## src/rtl/snes_pkg.sv

```systemverilog
//------------------------------------------------------------------------------
// snes_pkg
// Shared constants for the SNES button event path: button bit indices,
// event word layout and the default set of event-generating buttons.
// Revision: 1.0
//------------------------------------------------------------------------------
`default_nettype none

package snes_pkg;

  // Bit positions of the buttons in the 16-bit controller word.
  localparam int BTN_B     = 0;
  localparam int BTN_Y     = 1;
  localparam int BTN_SEL   = 2;
  localparam int BTN_START = 3;
  localparam int BTN_UP    = 4;
  localparam int BTN_DOWN  = 5;
  localparam int BTN_LEFT  = 6;
  localparam int BTN_RIGHT = 7;
  localparam int BTN_A     = 8;
  localparam int BTN_X     = 9;
  localparam int BTN_L     = 10;
  localparam int BTN_R     = 11;

  // Event word: {press, code[3:0]}.
  localparam int EV_W      = 5;
  localparam int PRESS_BIT = 4;
  localparam int CODE_MSB  = 3;

  // Every real button generates events; the ID nibble does not.
  localparam logic [15:0] DEFAULT_BUTTON_MASK = 16'(
      (1 << BTN_B)    | (1 << BTN_Y)    | (1 << BTN_SEL)   | (1 << BTN_START) |
      (1 << BTN_UP)   | (1 << BTN_DOWN) | (1 << BTN_LEFT)  | (1 << BTN_RIGHT) |
      (1 << BTN_A)    | (1 << BTN_X)    | (1 << BTN_L)     | (1 << BTN_R));

  // Scanner states.
  typedef enum logic [0:0] {
    ST_IDLE = 1'b0,
    ST_SCAN = 1'b1
  } scan_state_e;

  // Pack a press/release flag and a bit index into an event word.
  function automatic logic [EV_W-1:0] make_event(input logic press, input logic [3:0] code);
    logic [EV_W-1:0] ev;
    ev                = '0;
    ev[PRESS_BIT]     = press;
    ev[CODE_MSB:0]    = code;
    return ev;
  endfunction

endpackage

`default_nettype wire

```

## src/rtl/snes_event_fifo.sv

```systemverilog
//------------------------------------------------------------------------------
// snes_event_fifo
// Synchronous show-ahead FIFO. A push into a full FIFO is dropped even when a
// pop happens in the same cycle; the head entry is always visible on head_o.
// Revision: 1.0
//------------------------------------------------------------------------------
`default_nettype none

module snes_event_fifo #(
  parameter int DEPTH = 8,
  parameter int WIDTH = 5
) (
  input  logic                       clk,
  input  logic                       rst_n,
  input  logic                       push_i,
  input  logic [WIDTH-1:0]           data_i,
  input  logic                       pop_i,
  output logic                       full_o,
  output logic                       empty_o,
  output logic [$clog2(DEPTH):0]     count_o,
  output logic [WIDTH-1:0]           head_o
);

  localparam int AW = $clog2(DEPTH);
  localparam int CW = AW + 1;

  logic [WIDTH-1:0] mem_q [DEPTH];
  logic [AW-1:0]    wr_ptr_q;
  logic [AW-1:0]    rd_ptr_q;
  logic [CW-1:0]    count_q;
  logic             push_ok;
  logic             pop_ok;

  assign full_o  = (count_q == CW'(DEPTH));
  assign empty_o = (count_q == '0);
  assign push_ok = push_i && !full_o;
  assign pop_ok  = pop_i && !empty_o;
  assign count_o = count_q;
  assign head_o  = mem_q[rd_ptr_q];

  // Storage, pointers (power-of-two wrap) and occupancy.
  always_ff @(posedge clk or negedge rst_n) begin
    if (!rst_n) begin
      for (int i = 0; i < DEPTH; i++) begin
        mem_q[i] <= '0;
      end
      wr_ptr_q <= '0;
      rd_ptr_q <= '0;
      count_q  <= '0;
    end else begin
      if (push_ok) begin
        mem_q[wr_ptr_q] <= data_i;
        wr_ptr_q        <= wr_ptr_q + 1'b1;
      end
      if (pop_ok) begin
        rd_ptr_q <= rd_ptr_q + 1'b1;
      end
      case ({push_ok, pop_ok})
        2'b10:   count_q <= count_q + 1'b1;
        2'b01:   count_q <= count_q - 1'b1;
        default: count_q <= count_q;
      endcase
    end
  end

endmodule

`default_nettype wire

```

## src/rtl/snes_button_events.sv

```systemverilog
//------------------------------------------------------------------------------
// snes_button_events
// Turns SNES button samples into press/release events. A scanner walks the
// mismatch between the latest sample (cur) and the committed state (ref),
// one bit per cycle, pushing an event and committing that bit each time.
// Revision: 1.0
//------------------------------------------------------------------------------
`default_nettype none

module snes_button_events
  import snes_pkg::*;
#(
  parameter int          FIFO_DEPTH  = 8,
  parameter logic [15:0] BUTTON_MASK = DEFAULT_BUTTON_MASK
) (
  input  logic                          clk,
  input  logic                          rst_n,
  input  logic                          sample_valid_i,
  input  logic [15:0]                   buttons_i,
  output logic                          ev_valid_o,
  input  logic                          ev_ready_i,
  output logic [EV_W-1:0]               ev_data_o,
  output logic [$clog2(FIFO_DEPTH):0]   ev_count_o,
  output logic [15:0]                   state_o,
  output logic                          drop_o,
  input  logic                          drop_clr_i
);

  scan_state_e     st_q, st_d;
  logic [15:0]     cur_q, cur_d;
  logic [15:0]     ref_q, ref_d;
  logic [3:0]      idx_q, idx_d;
  logic            drop_q, drop_d;

  logic [15:0]     masked_sample;
  logic [15:0]     diff;
  logic            scan_active;
  logic            bit_diff;
  logic            push;
  logic [EV_W-1:0] push_data;
  logic            drop_set;
  logic            fifo_full;
  logic            fifo_empty;

  assign masked_sample = buttons_i & BUTTON_MASK;
  assign diff          = cur_q ^ ref_q;
  // IDLE keeps idx at 0, so a fresh mismatch is serviced from bit 0 in the
  // very cycle it becomes visible rather than one cycle later.
  assign scan_active   = (st_q == ST_SCAN) || (diff != '0);
  assign bit_diff      = diff[idx_q];

  // New samples are taken in any scanner state.
  always_comb begin
    cur_d = cur_q;
    if (sample_valid_i) begin
      cur_d = masked_sample;
    end
  end

  // Scanner: visit one bit per cycle, emit and commit mismatches, stall on full.
  always_comb begin
    st_d      = st_q;
    idx_d     = idx_q;
    ref_d     = ref_q;
    push      = 1'b0;
    push_data = make_event(cur_q[idx_q], idx_q);
    if (scan_active) begin
      if (!bit_diff) begin
        idx_d = idx_q + 4'd1;
      end else if (!fifo_full) begin
        push         = 1'b1;
        ref_d[idx_q] = cur_q[idx_q];
        idx_d        = idx_q + 4'd1;
      end
      if ((cur_q ^ ref_d) == '0) begin
        st_d  = ST_IDLE;
        idx_d = '0;
      end else begin
        st_d  = ST_SCAN;
      end
    end
  end

  // A bit already pending that the new sample returns to its committed value
  // is a press+release pair that will never be reported.
  assign drop_set = sample_valid_i && ((diff & ~(masked_sample ^ ref_q) & BUTTON_MASK) != '0);

  // Sticky drop flag; a new drop wins over a clear in the same cycle.
  always_comb begin
    drop_d = drop_q;
    if (drop_clr_i) begin
      drop_d = 1'b0;
    end
    if (drop_set) begin
      drop_d = 1'b1;
    end
  end

  // Scanner, sample and drop registers.
  always_ff @(posedge clk or negedge rst_n) begin
    if (!rst_n) begin
      st_q   <= ST_IDLE;
      cur_q  <= '0;
      ref_q  <= '0;
      idx_q  <= '0;
      drop_q <= 1'b0;
    end else begin
      st_q   <= st_d;
      cur_q  <= cur_d;
      ref_q  <= ref_d;
      idx_q  <= idx_d;
      drop_q <= drop_d;
    end
  end

  snes_event_fifo #(
    .DEPTH (FIFO_DEPTH),
    .WIDTH (EV_W)
  ) u_fifo (
    .clk     (clk),
    .rst_n   (rst_n),
    .push_i  (push),
    .data_i  (push_data),
    .pop_i   (ev_ready_i),
    .full_o  (fifo_full),
    .empty_o (fifo_empty),
    .count_o (ev_count_o),
    .head_o  (ev_data_o)
  );

  assign ev_valid_o = !fifo_empty;
  assign state_o    = ref_q;
  assign drop_o     = drop_q;

endmodule

`default_nettype wire

```

## config.mk

```make
export PLATFORM = ihp-sg13g2
export DESIGN_NAME = snes_button_events
export DESIGN_NICKNAME = d
export VERILOG_FILES = /design/src/rtl/snes_pkg.sv /design/src/rtl/snes_event_fifo.sv /design/src/rtl/snes_button_events.sv
export SDC_FILE = /design/constraint.sdc
export NUM_CORES = 1
export LEC_CHECK = 0
export BUFFER_PORTS_ARGS = -buffer_cell sg13g2_buf_4
export CORE_ASPECT_RATIO = 1.25
export CORE_MARGIN = 20
export CORE_UTILIZATION = 59
export DETAILED_ROUTE_END_ITERATION = 8
export PLACE_DENSITY = 0.81
export REMOVE_ABC_BUFFERS = 1
export SYNTH_ARGS = -nofsm -noshare
export SYNTH_HDL_FRONTEND = slang
export SYNTH_SLANG_ARGS = --single-unit
```

## constraint.sdc

```tcl
create_clock -name clk -period 2.39 [get_ports clk]
set_clock_uncertainty 0.15 [all_clocks]
set_input_delay 0.3585 -clock clk [delete_from_list [all_inputs] [get_ports clk]]
set_output_delay 0.3585 -clock clk [all_outputs]
set_load 0.02 [all_outputs]
```

Yosys cells after proc, flatten, opt, wreduce, memory -nomap -nowiden
Index checks and enable logic that the tools add are counted.
{"block": "op_classes", "eq_ne": 4, "n_bitwise": 7, "reduce_logical": 15, "n_addsub": 5, "n_lt_le_gt_ge": 5, "mux": 26}
{"cell": "$mux W16", "n": 3}
{"cell": "$bwmux W40", "n": 1}
{"cell": "$reduce_bool A16 Y1", "n": 2}
{"cell": "$xor A12 B16 Y16", "n": 2}
{"cell": "$bwmux W16", "n": 1}
{"cell": "$logic_not A16 Y1", "n": 1}
{"cell": "$bmux W5 S3", "n": 1}
{"cell": "$demux W5 S3", "n": 1}
{"cell": "$mux W5", "n": 3}
{"cell": "$and A12 B12 Y12", "n": 1}
{"cell": "$mux W4", "n": 3}
{"cell": "$not A12 Y12", "n": 1}
{"cell": "$xor A12 B12 Y12", "n": 1}
{"cell": "$mux W1", "n": 9}
{"cell": "$add A4 B1 Y4 const B", "n": 2}
{"cell": "$bmux W1 S4", "n": 2}
{"cell": "$ge A4 B4 Y1 const B", "n": 2}
{"cell": "$not A3 Y4", "n": 2}
{"cell": "$pmux W4 S2", "n": 1}
{"cell": "$add A3 B1 Y3 const B", "n": 2}
{"cell": "$logic_and A1 B1 Y1", "n": 5}
{"cell": "$lt A4 B5 Y1 const B", "n": 1}
{"cell": "$demux W1 S4", "n": 1}
{"cell": "$eq A4 B4 Y1 const B", "n": 1}
{"cell": "11 further kinds", "n": 13}
{"block": "word_totals", "word_cells": 78, "reg_bits": 84, "input_bits": 21, "output_inout_bits": 27}

Depth between registers and ports, before layout
Gate-level depths: netlist of run 1.
{"block": "depth", "word_depth": 12, "depth_mapped": 13, "depth_no_buf": 8}

Modules after synthesis
Synthesis of run 1 repeated with hierarchy kept, for this count alone.
{"block": "hier_totals", "cells_unflattened": 420, "area_unflattened_um2": 8523.3}
{"mod": "snes_event_fifo", "area_each_um2": 4334.6, "seq_area_each_um2": 2449.4, "cells_each": 172, "instances": 1}
{"mod": "snes_button_events", "area_each_um2": 4188.8, "seq_area_each_um2": 1665.6, "cells_each": 248, "instances": 1}

Least setup slack after synthesis of run 1
No wires, ideal clock.
{"block": "synth_path", "path_kind": "reg-to-reg", "from": "reg ref_q[0] (netlist: state_o[0])", "to": "reg u_fifo.mem_q[10] in the netlist's numbering", "arrival_time_ns": 1.465, "path_buffers": 3, "setup_time_ns": 0.118, "path_slack_ns": 0.658, "period_less_slack_ns": 1.732, "required_ns": 2.122, "stages_incl_launch_ff": 12, "path_cell_list": "dfrbpq_1 xnor2_1 mux2_1 a221oi_1 a22oi_1 buf_4 a21oi_2 and2_1 buf_8 nand3_1 buf_4 mux2_1"}
{"block": "synth_between", "elab_chain_len": 6, "word_cells_on_any_way": 8, "cone_classes": "4 x mux; 1 x bitwise; 3 x reduce/logical"}
{"element": "start, declared", "line": "snes_button_events.sv:31", "source": "logic [15:0] ref_q, ref_d;"}
{"element": "start signal, assigned", "line": "snes_button_events.sv:110", "source": "ref_q <= ref_d;"}
{"element": "$xor A12 B16 Y16 (*)", "line": "snes_button_events.sv:46", "source": "assign diff = cur_q ^ ref_q;"}
{"element": "$bmux W1 S4", "line": "snes_button_events.sv:50", "source": "assign bit_diff = diff[idx_q];"}
{"element": "$mux W1 (not written as such)", "line": "snes_button_events.sv:50"}
{"element": "$mux W1", "line": "snes_button_events.sv:68", "source": "if (!bit_diff) begin"}
{"element": "$mux W1 (*)", "line": "snes_button_events.sv:67", "source": "if (scan_active) begin"}
{"element": "$logic_and A1 B1 Y1 (*)", "line": "snes_event_fifo.sv:36", "source": "assign push_ok = push_i && !full_o;"}
{"element": "end signal, assigned by index", "line": "snes_event_fifo.sv:52", "source": "mem_q[wr_ptr_q] <= data_i;"}
{"element": "end, declared", "line": "snes_event_fifo.sv:27", "source": "logic [WIDTH-1:0] mem_q [DEPTH];"}
Mark *: on every way between the ends. The rest lies on a longest branch, timed or not. The select of a mux whose other input is x is not followed.
A chain may end at the register's enable or synchronous reset.

Final worst setup path of run 1
{"block": "layout_path", "from": "reg idx_q[0]", "to": "reg u_fifo.mem_q[24] in the netlist's numbering"}
{"block": "layout_between", "elab_chain_len": 5, "word_cells_on_any_way": 8, "cone_classes": "7 x mux; 1 x reduce/logical"}
{"element": "start, declared", "line": "snes_button_events.sv:32", "source": "logic [3:0] idx_q, idx_d;"}
{"element": "start signal, assigned", "line": "snes_button_events.sv:111", "source": "idx_q <= idx_d;"}
{"element": "$bmux W1 S4", "line": "snes_button_events.sv:50"}
{"element": "$mux W1 (not written as such)", "line": "snes_button_events.sv:50"}
{"element": "$mux W1", "line": "snes_button_events.sv:68"}
{"element": "$mux W1", "line": "snes_button_events.sv:67"}
{"element": "$logic_and A1 B1 Y1", "line": "snes_event_fifo.sv:36"}
Several ways; a longest one is shown, not always the timed one. The select of a mux whose other input is x is not followed.

==> impl_summary.txt, run 1 <==
----------------------------------------------------
[Pwr]
  Part of the total power dissipated in the clock network ... 0.137
  Lkg Pwr ... between 300 and 400 nW
  Worst IR Drop VDD ... about 5.6 mV
  Combinational group share of total power ... 0.387
  Switching pwr ... approximately 1.9 mW
  Power per standard cell area ... between 600 and 700 mW/mm2
  Fraction of power spent switching nets ... 0.290
  Portion of total power attributed to sequential cells ... 0.475
  P_int ... 4.55 mW

[Finish]
  Fillers ... ~600
  Antenna fix cells ... 0
  Util after Layout ... 0.687
  Most used cells in the layout excluding fill and tap cells ... dfrbpq_1, mux2_1, buf_4, buf_1, nand2_1
  Combined area of the multi-input logic cells ... about 0.0039 mm2
  Share of post-route cells with drive strength above 1 ... 0.146
  Net total in the final layout ... roughly 500
  Area delta synth->final ... 10.9%
  Area taken by flip-flops and latches ... approximately 0.0041 mm2
  Most common library cell in the layout ignoring fill and taps ... dfrbpq_1

[Die]
  Floorplan die width ... approximately 150 um
  Die Span Y ... 174 um
  Site row count ... 34
  Number of well taps ... 0
  Starting density of the core ... 0.619
  CORE AREA ... between 0.01 and 0.015 mm2
  Die area ... 0.0257 mm2
  Count of pins on the block boundary ... 48

[Clock network]
  PostCTS Resize Cnt ... 0
  TritonCTS clock tree ... done
  Hold-fix buffer count after cts ... 0
  Max clock buf depth ... 2
  Insertion delay to the later sink of the worst-skew pair ... approximately 0.33 ns
  Setup repair bufs after CTS ... 0
  Number of buffers created by CTS ... 17
  Library cell used as clock root buffer ... buf_4
  Total number of H-tree levels ... 4
  Clock tree sinks ... 84
  Register clock-pin slew on the reported worst setup and hold paths ... 0.03 ns

[Setup path]
  Sort of element at the end of the critical path ... register
  Launch point of the critical path ... idx_q[0]
  Arrival @ worst endpoint ... between 2 and 2.5 ns
  Worst setup path category ... register to register
  Required time reported for the critical path endpoint ... 2.46 ns
  Minimum setup slack among reg-to-reg paths ... about 0.25 ns
  Critical path launch point type ... register
  Startpoint of the lowest-slack register-to-register path ... idx_q[0]
  Largest fanout on the critical path ... 8

[STA]
  Worst-Margin Slew ... around 0.42 ns
  RSZ-0062 raised after global routing ... no
  Final hold violations ... 0
  Crit share post-route ... 0.896
  Maximum frequency from static timing analysis ... 467 MHz
  Setup-failing EPs final ... 0
  Shortest period the worst path allows ... between 2 and 2.5 ns
  Sum Neg Setup Slack ... 0 ns
  Final-layout worst hold slack ... ~0.034 ns
  Final Slew Violations ... 0
  Slew HR ... 0.834
  Pins over their fanout limit ... 1

[Global routing]
  Congestion Overflow GR ... 0
  Pin count of the biggest net entering global routing ... 17
  Wire length of the first global-routing pass ... between 20 and 25 mm
  Antenna violations before repair ... 0
  Overall routing resource usage ... 0.0795
  Vias in the first global route ... approximately 3.5k

[Synthesis]
  Dominant synthesized flop cell ... dfrbpq_1
  Synthesized area ... 0.00851 mm2
  Post-synthesis instance total ... between 400 and 500
  Cell variety after synth ... 35
  Yosys synthesis warning count ... 1
  Sequential element share of the synthesized area ... 0.483
  Average footprint of a synthesized cell ... 19.5 um2
  Count of state elements after synthesis ... between 80 and 90

[Detailed routing]
  Routed length on Metal2 ... 8.13 mm
  Overall routed net length ... about 15 mm
  Vias per inst ... about 7
  Vias after detailed routing ... around 3.5k
  Metal3 Routed Length ... between 5 and 6 mm
  TritonRoute pass-1 iters ... 4
  Remaining routing DRC violations ... 0
  DRC marker count from the first detailed-route iteration ... 198
  Routed Antenna Nets ... 0
  Metal4 routed WL ... 711 um
  Routed wire length per instance ... just under 30 um

[Worst hold path]
  Tightest Hold Check Type ... input port to register
  Min-delay src ... drop_clr_i

[Status]
  Outcome ... finished with violations
  Failing checks ... max-fanout violations

[Placement]
  Port Buffer Count ... 43
  Final Wtd Congestion ... 0.510
  Half-perimeter wire length of the detailed placement result ... 11.3 mm

[Flow run]
  Number of max-capacitance violations reported ... 0

----------------------------------------------------
==> Yosys cell counts, types with 3 or more instances <==
| cell type | count | area [um2] |
|---|---|---|
| nand4_1 | 6 | 65.3 |
| buf_1 | 23 | 167 |
| mux4_1 | 14 | 533 |
| nor2b_1 | 19 | 172 |
| a22oi_1 | 16 | 174 |
| nand2b_1 | 11 | 99.8 |
| xnor2_1 | 18 | 261 |
| buf_4 | 6 | 87.1 |
| a21oi_1 | 19 | 172 |
| a221oi_1 | 4 | 58.1 |
| mux2_1 | 73 | 1320 |
| nor3_1 | 4 | 36.3 |
| nor2_1 | 20 | 145 |
| nand3b_1 | 3 | 38.1 |
| and2_1 | 7 | 63.5 |
| inv_1 | 14 | 76.2 |
| o21ai_1 | 20 | 181 |
| buf_2 | 12 | 109 |
| nand2_1 | 28 | 203 |
| nand3_1 | 11 | 99.8 |
| xor2_1 | 3 | 43.5 |
| dfrbpq_1 | 84 | 4120 |
==> state kept, by name, indices dropped and copies added, names as in the netlist <==
register and count:
idx_q 4, u_fifo.wr_ptr_q 3, st_q 1, u_fifo.rd_ptr_q 3, u_fifo.count_o 4, drop_o 1
cur_q 12, state_o 16, u_fifo.mem_q 40
==> power by group through the flow <==
stage                     logic [mW]  clock network, mW  registers (mW)
after CTS                       2.49              0.899            3.05
final                           2.48              0.882            3.05
after floorplan                 1.58                  0            3.12
after global placement          2.41                  0            3.04
after global routing            2.68              0.949            3.10
after detailed placement        2.48                  0            3.07
==> cell families after synthesis <==
logic type / count (synthesis) / share of synthesized area
flops: 84 / 0.483
simple gates: 124 / 0.130
mux: 87 / 0.218
buf+inv: 57 / 0.0571
xor+xnor: 21 / 0.0358
compound gates: 63 / 0.0752
==> worst max-delay path, stage by stage, from the launching register on <==
cell and delay, ns:
dfrbpq_1 0.28, buf_2 0.19, nor2_2 0.12, a22oi_1 0.11
a21o_1 0.13, a22oi_1 0.09, a21oi_2 0.16, and2_1 0.20
nand3_1 0.38, mux2_1 0.22
==> cell type report <==
class,count,area share
sequential,84,0.436
multi-input combinational,295,0.414
timing repair buffer,77,0.0935
clock buffer,17,0.0415
inverter,14,0.00807
clock inverter,12,0.00692
==> final timing paths <==
kind / cells past startpoint / endpoint
max: 9 / u_fifo.mem_q[24]
min: 2 / drop_o
max reg2reg: 9 / u_fifo.mem_q[24]
min reg2reg: 1 / u_fifo.wr_ptr_q[0]
max in group asynchronous: 4 / u_fifo.mem_q[30]
min in group asynchronous: 1 / drop_o
==> metal layers <==
layer,GRT usage,part of all wire
Metal2,0.219,0.56
Metal3,0.110,0.39
Metal4,0.00284,0.049
Metal5,0,0
==> through the flow <==
step | worst slack (ns) | total power, mW | instance area [um2] | cells
after global placement | 0.330 | 5.45 | 8990 | 470
after floorplan | 0.383 | 4.70 | 8100 | 393
final | 0.249 | 6.41 | 9450 | 499
after CTS | 0.293 | 6.44 | 9450 | 499
after detailed placement | 0.296 | 5.55 | 8990 | 470
after global routing | 0.107 | 6.73 | 9450 | 499
Note: power is estimated with default switching activity, not from simulation.
==> run 2, diff against run 1 <==
--- a/config.mk
+++ b/config.mk
@@ -10,6 +10,7 @@
 export CORE_MARGIN = 20
 export CORE_UTILIZATION = 59
 export DETAILED_ROUTE_END_ITERATION = 8
+export MAX_ROUTING_LAYER = Metal4
 export PLACE_DENSITY = 0.81
 export REMOVE_ABC_BUFFERS = 1
 export SYNTH_ARGS = -nofsm -noshare
==> constraint.sdc (replaced) <==
create_clock -name clk -period 2.2 [get_ports clk]
set_clock_uncertainty 0.15 [all_clocks]
set_input_delay 0.33 -clock clk [delete_from_list [all_inputs] [get_ports clk]]
set_output_delay 0.33 -clock clk [all_outputs]
set_load 0.02 [all_outputs]
==> impl_summary.txt, run 2 (synthesized netlist as in run 1, its figures left out) <==
----------------------------------------------------
[Finish]
  Most used cells in the layout excluding fill and tap cells ... dfrbpq_1, mux2_1, buf_4, buf_1, nand2_1
  Area delta synth->final ... 11.7%
  Number of flip-flops under the largest register name ... 40 (unchanged)
  Most common library cell in the layout ignoring fill and taps ... dfrbpq_1
  Antenna fix cells ... 0 (unchanged)
  Share of post-route cells with drive strength above 1 ... 0.142 (-0.00400)
  Net total in the final layout ... 517 (+1.4%)
  Largest Register ... u_fifo.mem_q

[STA]
  Final Slew Violations ... 0 (unchanged)
  Maximum frequency from static timing analysis ... 482 MHz (+3.2%)
  Setup-failing EPs final ... 0 (unchanged)
  Sum Neg Setup Slack ... 0 ns (unchanged)
  RSZ-0062 raised after global routing ... no
  Crit share post-route ... 0.943 (+0.0473)
  Slew HR ... 0.849 (+0.0144)
  Shortest period the worst path allows ... 2.07 ns (-0.0660 ns)
  Pins over their fanout limit ... 1 (unchanged)
  Worst-Margin Slew ... 0.380 ns (-0.0362 ns)
  Final-layout worst hold slack ... 0.0433 ns (+0.00919 ns)
  Final hold violations ... 0 (unchanged)

[Detailed routing]
  DRC marker count from the first detailed-route iteration ... 165 (-17%)
  TritonRoute pass-1 iters ... 5 (+1)
  Vias per inst ... 6.79 (-2.3%)
  Routed wire length per instance ... 29.0 um (-0.46%)
  Routed Antenna Nets ... 0 (unchanged)
  Vias after detailed routing ... 3435 (-0.89%)
  Remaining routing DRC violations ... 0 (unchanged)
  Overall routed net length ... 14.7 mm (+0.93%)

[Setup path]
  Critical path launch point type ... register
  Arrival @ worst endpoint ... 2.14 ns (-0.07 ns)
  Worst-case reg-to-reg path depth ... 8 (-1)
  Worst setup path category ... register to register
  Startpoint of the lowest-slack register-to-register path ... idx_q[1]
  Minimum setup slack among reg-to-reg paths ... 0.13 ns (-0.12 ns)
  Reg-to-Reg End ... u_fifo.mem_q[20]
  Sort of element at the end of the critical path ... register
  Required time reported for the critical path endpoint ... 2.27 ns (-0.19 ns)
  Largest fanout on the critical path ... 8 (unchanged)

[Clock network]
  Library cell used as clock root buffer ... buf_4
  Number of buffers created by CTS ... 17 (unchanged)
  Clock tree sinks ... 84 (unchanged)
  Hold-fix buffer count after cts ... 2 (+2)
  PostCTS Resize Cnt ... 0 (unchanged)
  Total number of H-tree levels ... 4 (unchanged)
  TritonCTS clock tree ... done
  Register clock-pin slew on the reported worst setup and hold paths ... 0.04 ns (about the same)
  Max clock buf depth ... 2 (unchanged)
  Insertion delay to the later sink of the worst-skew pair ... 0.33 ns (about the same)
  Setup repair bufs after CTS ... 0 (unchanged)

[Pwr]
  Worst IR Drop VDD ... 7.30 mV (+30%)
  Lkg Pwr ... 328 nW (-3.0%)
  Power per standard cell area ... 734 mW/mm2 (+8.1%)

[Global routing]
  Congestion Overflow GR ... 0 (unchanged)
  Antenna violations before repair ... 0 (unchanged)
  Overall routing resource usage ... 0.111 (+0.0319)
  Vias in the first global route ... 3488 (-1.2%)
  Wire length of the first global-routing pass ... 23.3 mm (+1.0%)
  Pin count of the biggest net entering global routing ... 17 (unchanged)

[Placement]
  Half-perimeter wire length of the detailed placement result ... 11.5 mm (+2.0%)
  Final Wtd Congestion ... 0.636 (+25%)
  Port Buffer Count ... 43 (unchanged)

[Flow run]
  Number of max-capacitance violations reported ... 0 (unchanged)

[Die]
  Starting density of the core ... 0.619 (unchanged)
  Count of pins on the block boundary ... 48 (unchanged)
  CORE AREA ... 0.0138 mm2 (unchanged)
  Floorplan die width ... 147 um (unchanged)
  Die area ... 0.0257 mm2 (unchanged)
  Number of well taps ... 0 (unchanged)
  Site row count ... 34 (unchanged)
  Die Span Y ... 174 um (unchanged)

[Worst hold path]
  Endpoint, Worst Hold ... cur_q[3]
  Min-delay src ... buttons_i[3]
  Tightest Hold Check Type ... input port to register
  Worst hold path cell count ... 2 (unchanged)

[Status]
  Outcome ... finished with violations
  Failing checks ... max-fanout violations

----------------------------------------------------
run 2: cell count changes in the layout (fill, tap and decap cells not counted), sizes merged:
cell / delta
dlygate4sd3: +2
buf: +5
run 2: worst max-delay path by stage:
stage	start	end	slack (ns)
after floorplan	idx_q[0]	u_fifo.mem_q[20]	0.19
after global placement	idx_q[1]	u_fifo.mem_q[14]	0.19
after detailed placement	idx_q[1]	u_fifo.mem_q[20]	0.15
after CTS	idx_q[0]	u_fifo.mem_q[20]	0.13
after global routing	idx_q[0]	u_fifo.mem_q[20]	0.007
final	idx_q[1]	u_fifo.mem_q[20]	0.13
run 2: worst max-delay path, cell delays in order (launching register included):
cell      delay, ns
dfrbpq_1       0.28
buf_1          0.19
mux2_1         0.19
a22oi_1        0.09
a22oi_1        0.11
a21oi_2        0.16
and2_1         0.20
nand3_1        0.36
mux2_1         0.22
run 2: layout make-up:
type	instances	area, um2
Clock buffer	17	392
Clock inverter	12	65.3
Fill cell	643	4240
Inverter	14	76.2
Multi-Input combinational cell	295	3910
Sequential cell	84	4120
Timing Repair Buffer	84	951
run 2: metrics by stage:
step                setup WS (ns)  power (mW)  cells   util  area [um2]
floorplan                   0.193        5.11    393      -        8100
global placement            0.189        5.93    475  0.656        9020
detailed placement          0.149        6.04    475  0.656        9020
CTS                         0.134        7.01    506  0.692        9510
global route              0.00724        7.33    506  0.692        9510
finish                      0.125        6.98    506  0.692        9510
run 2: layer usage:
layer,track usage,wire (um)
Metal2,0.225,8390
Metal4,0.00160,674
Metal5,-,0
Metal3,0.109,5620
run 2: power by group:
group / total (mW) / switching [mW] / internal (mW)
sequential: 3.31 / 0.391 / 2.92
combinational: 2.71 / 1.23 / 1.47
clock: 0.963 / 0.398 / 0.564
total: 6.98 / 2.02 / 4.96
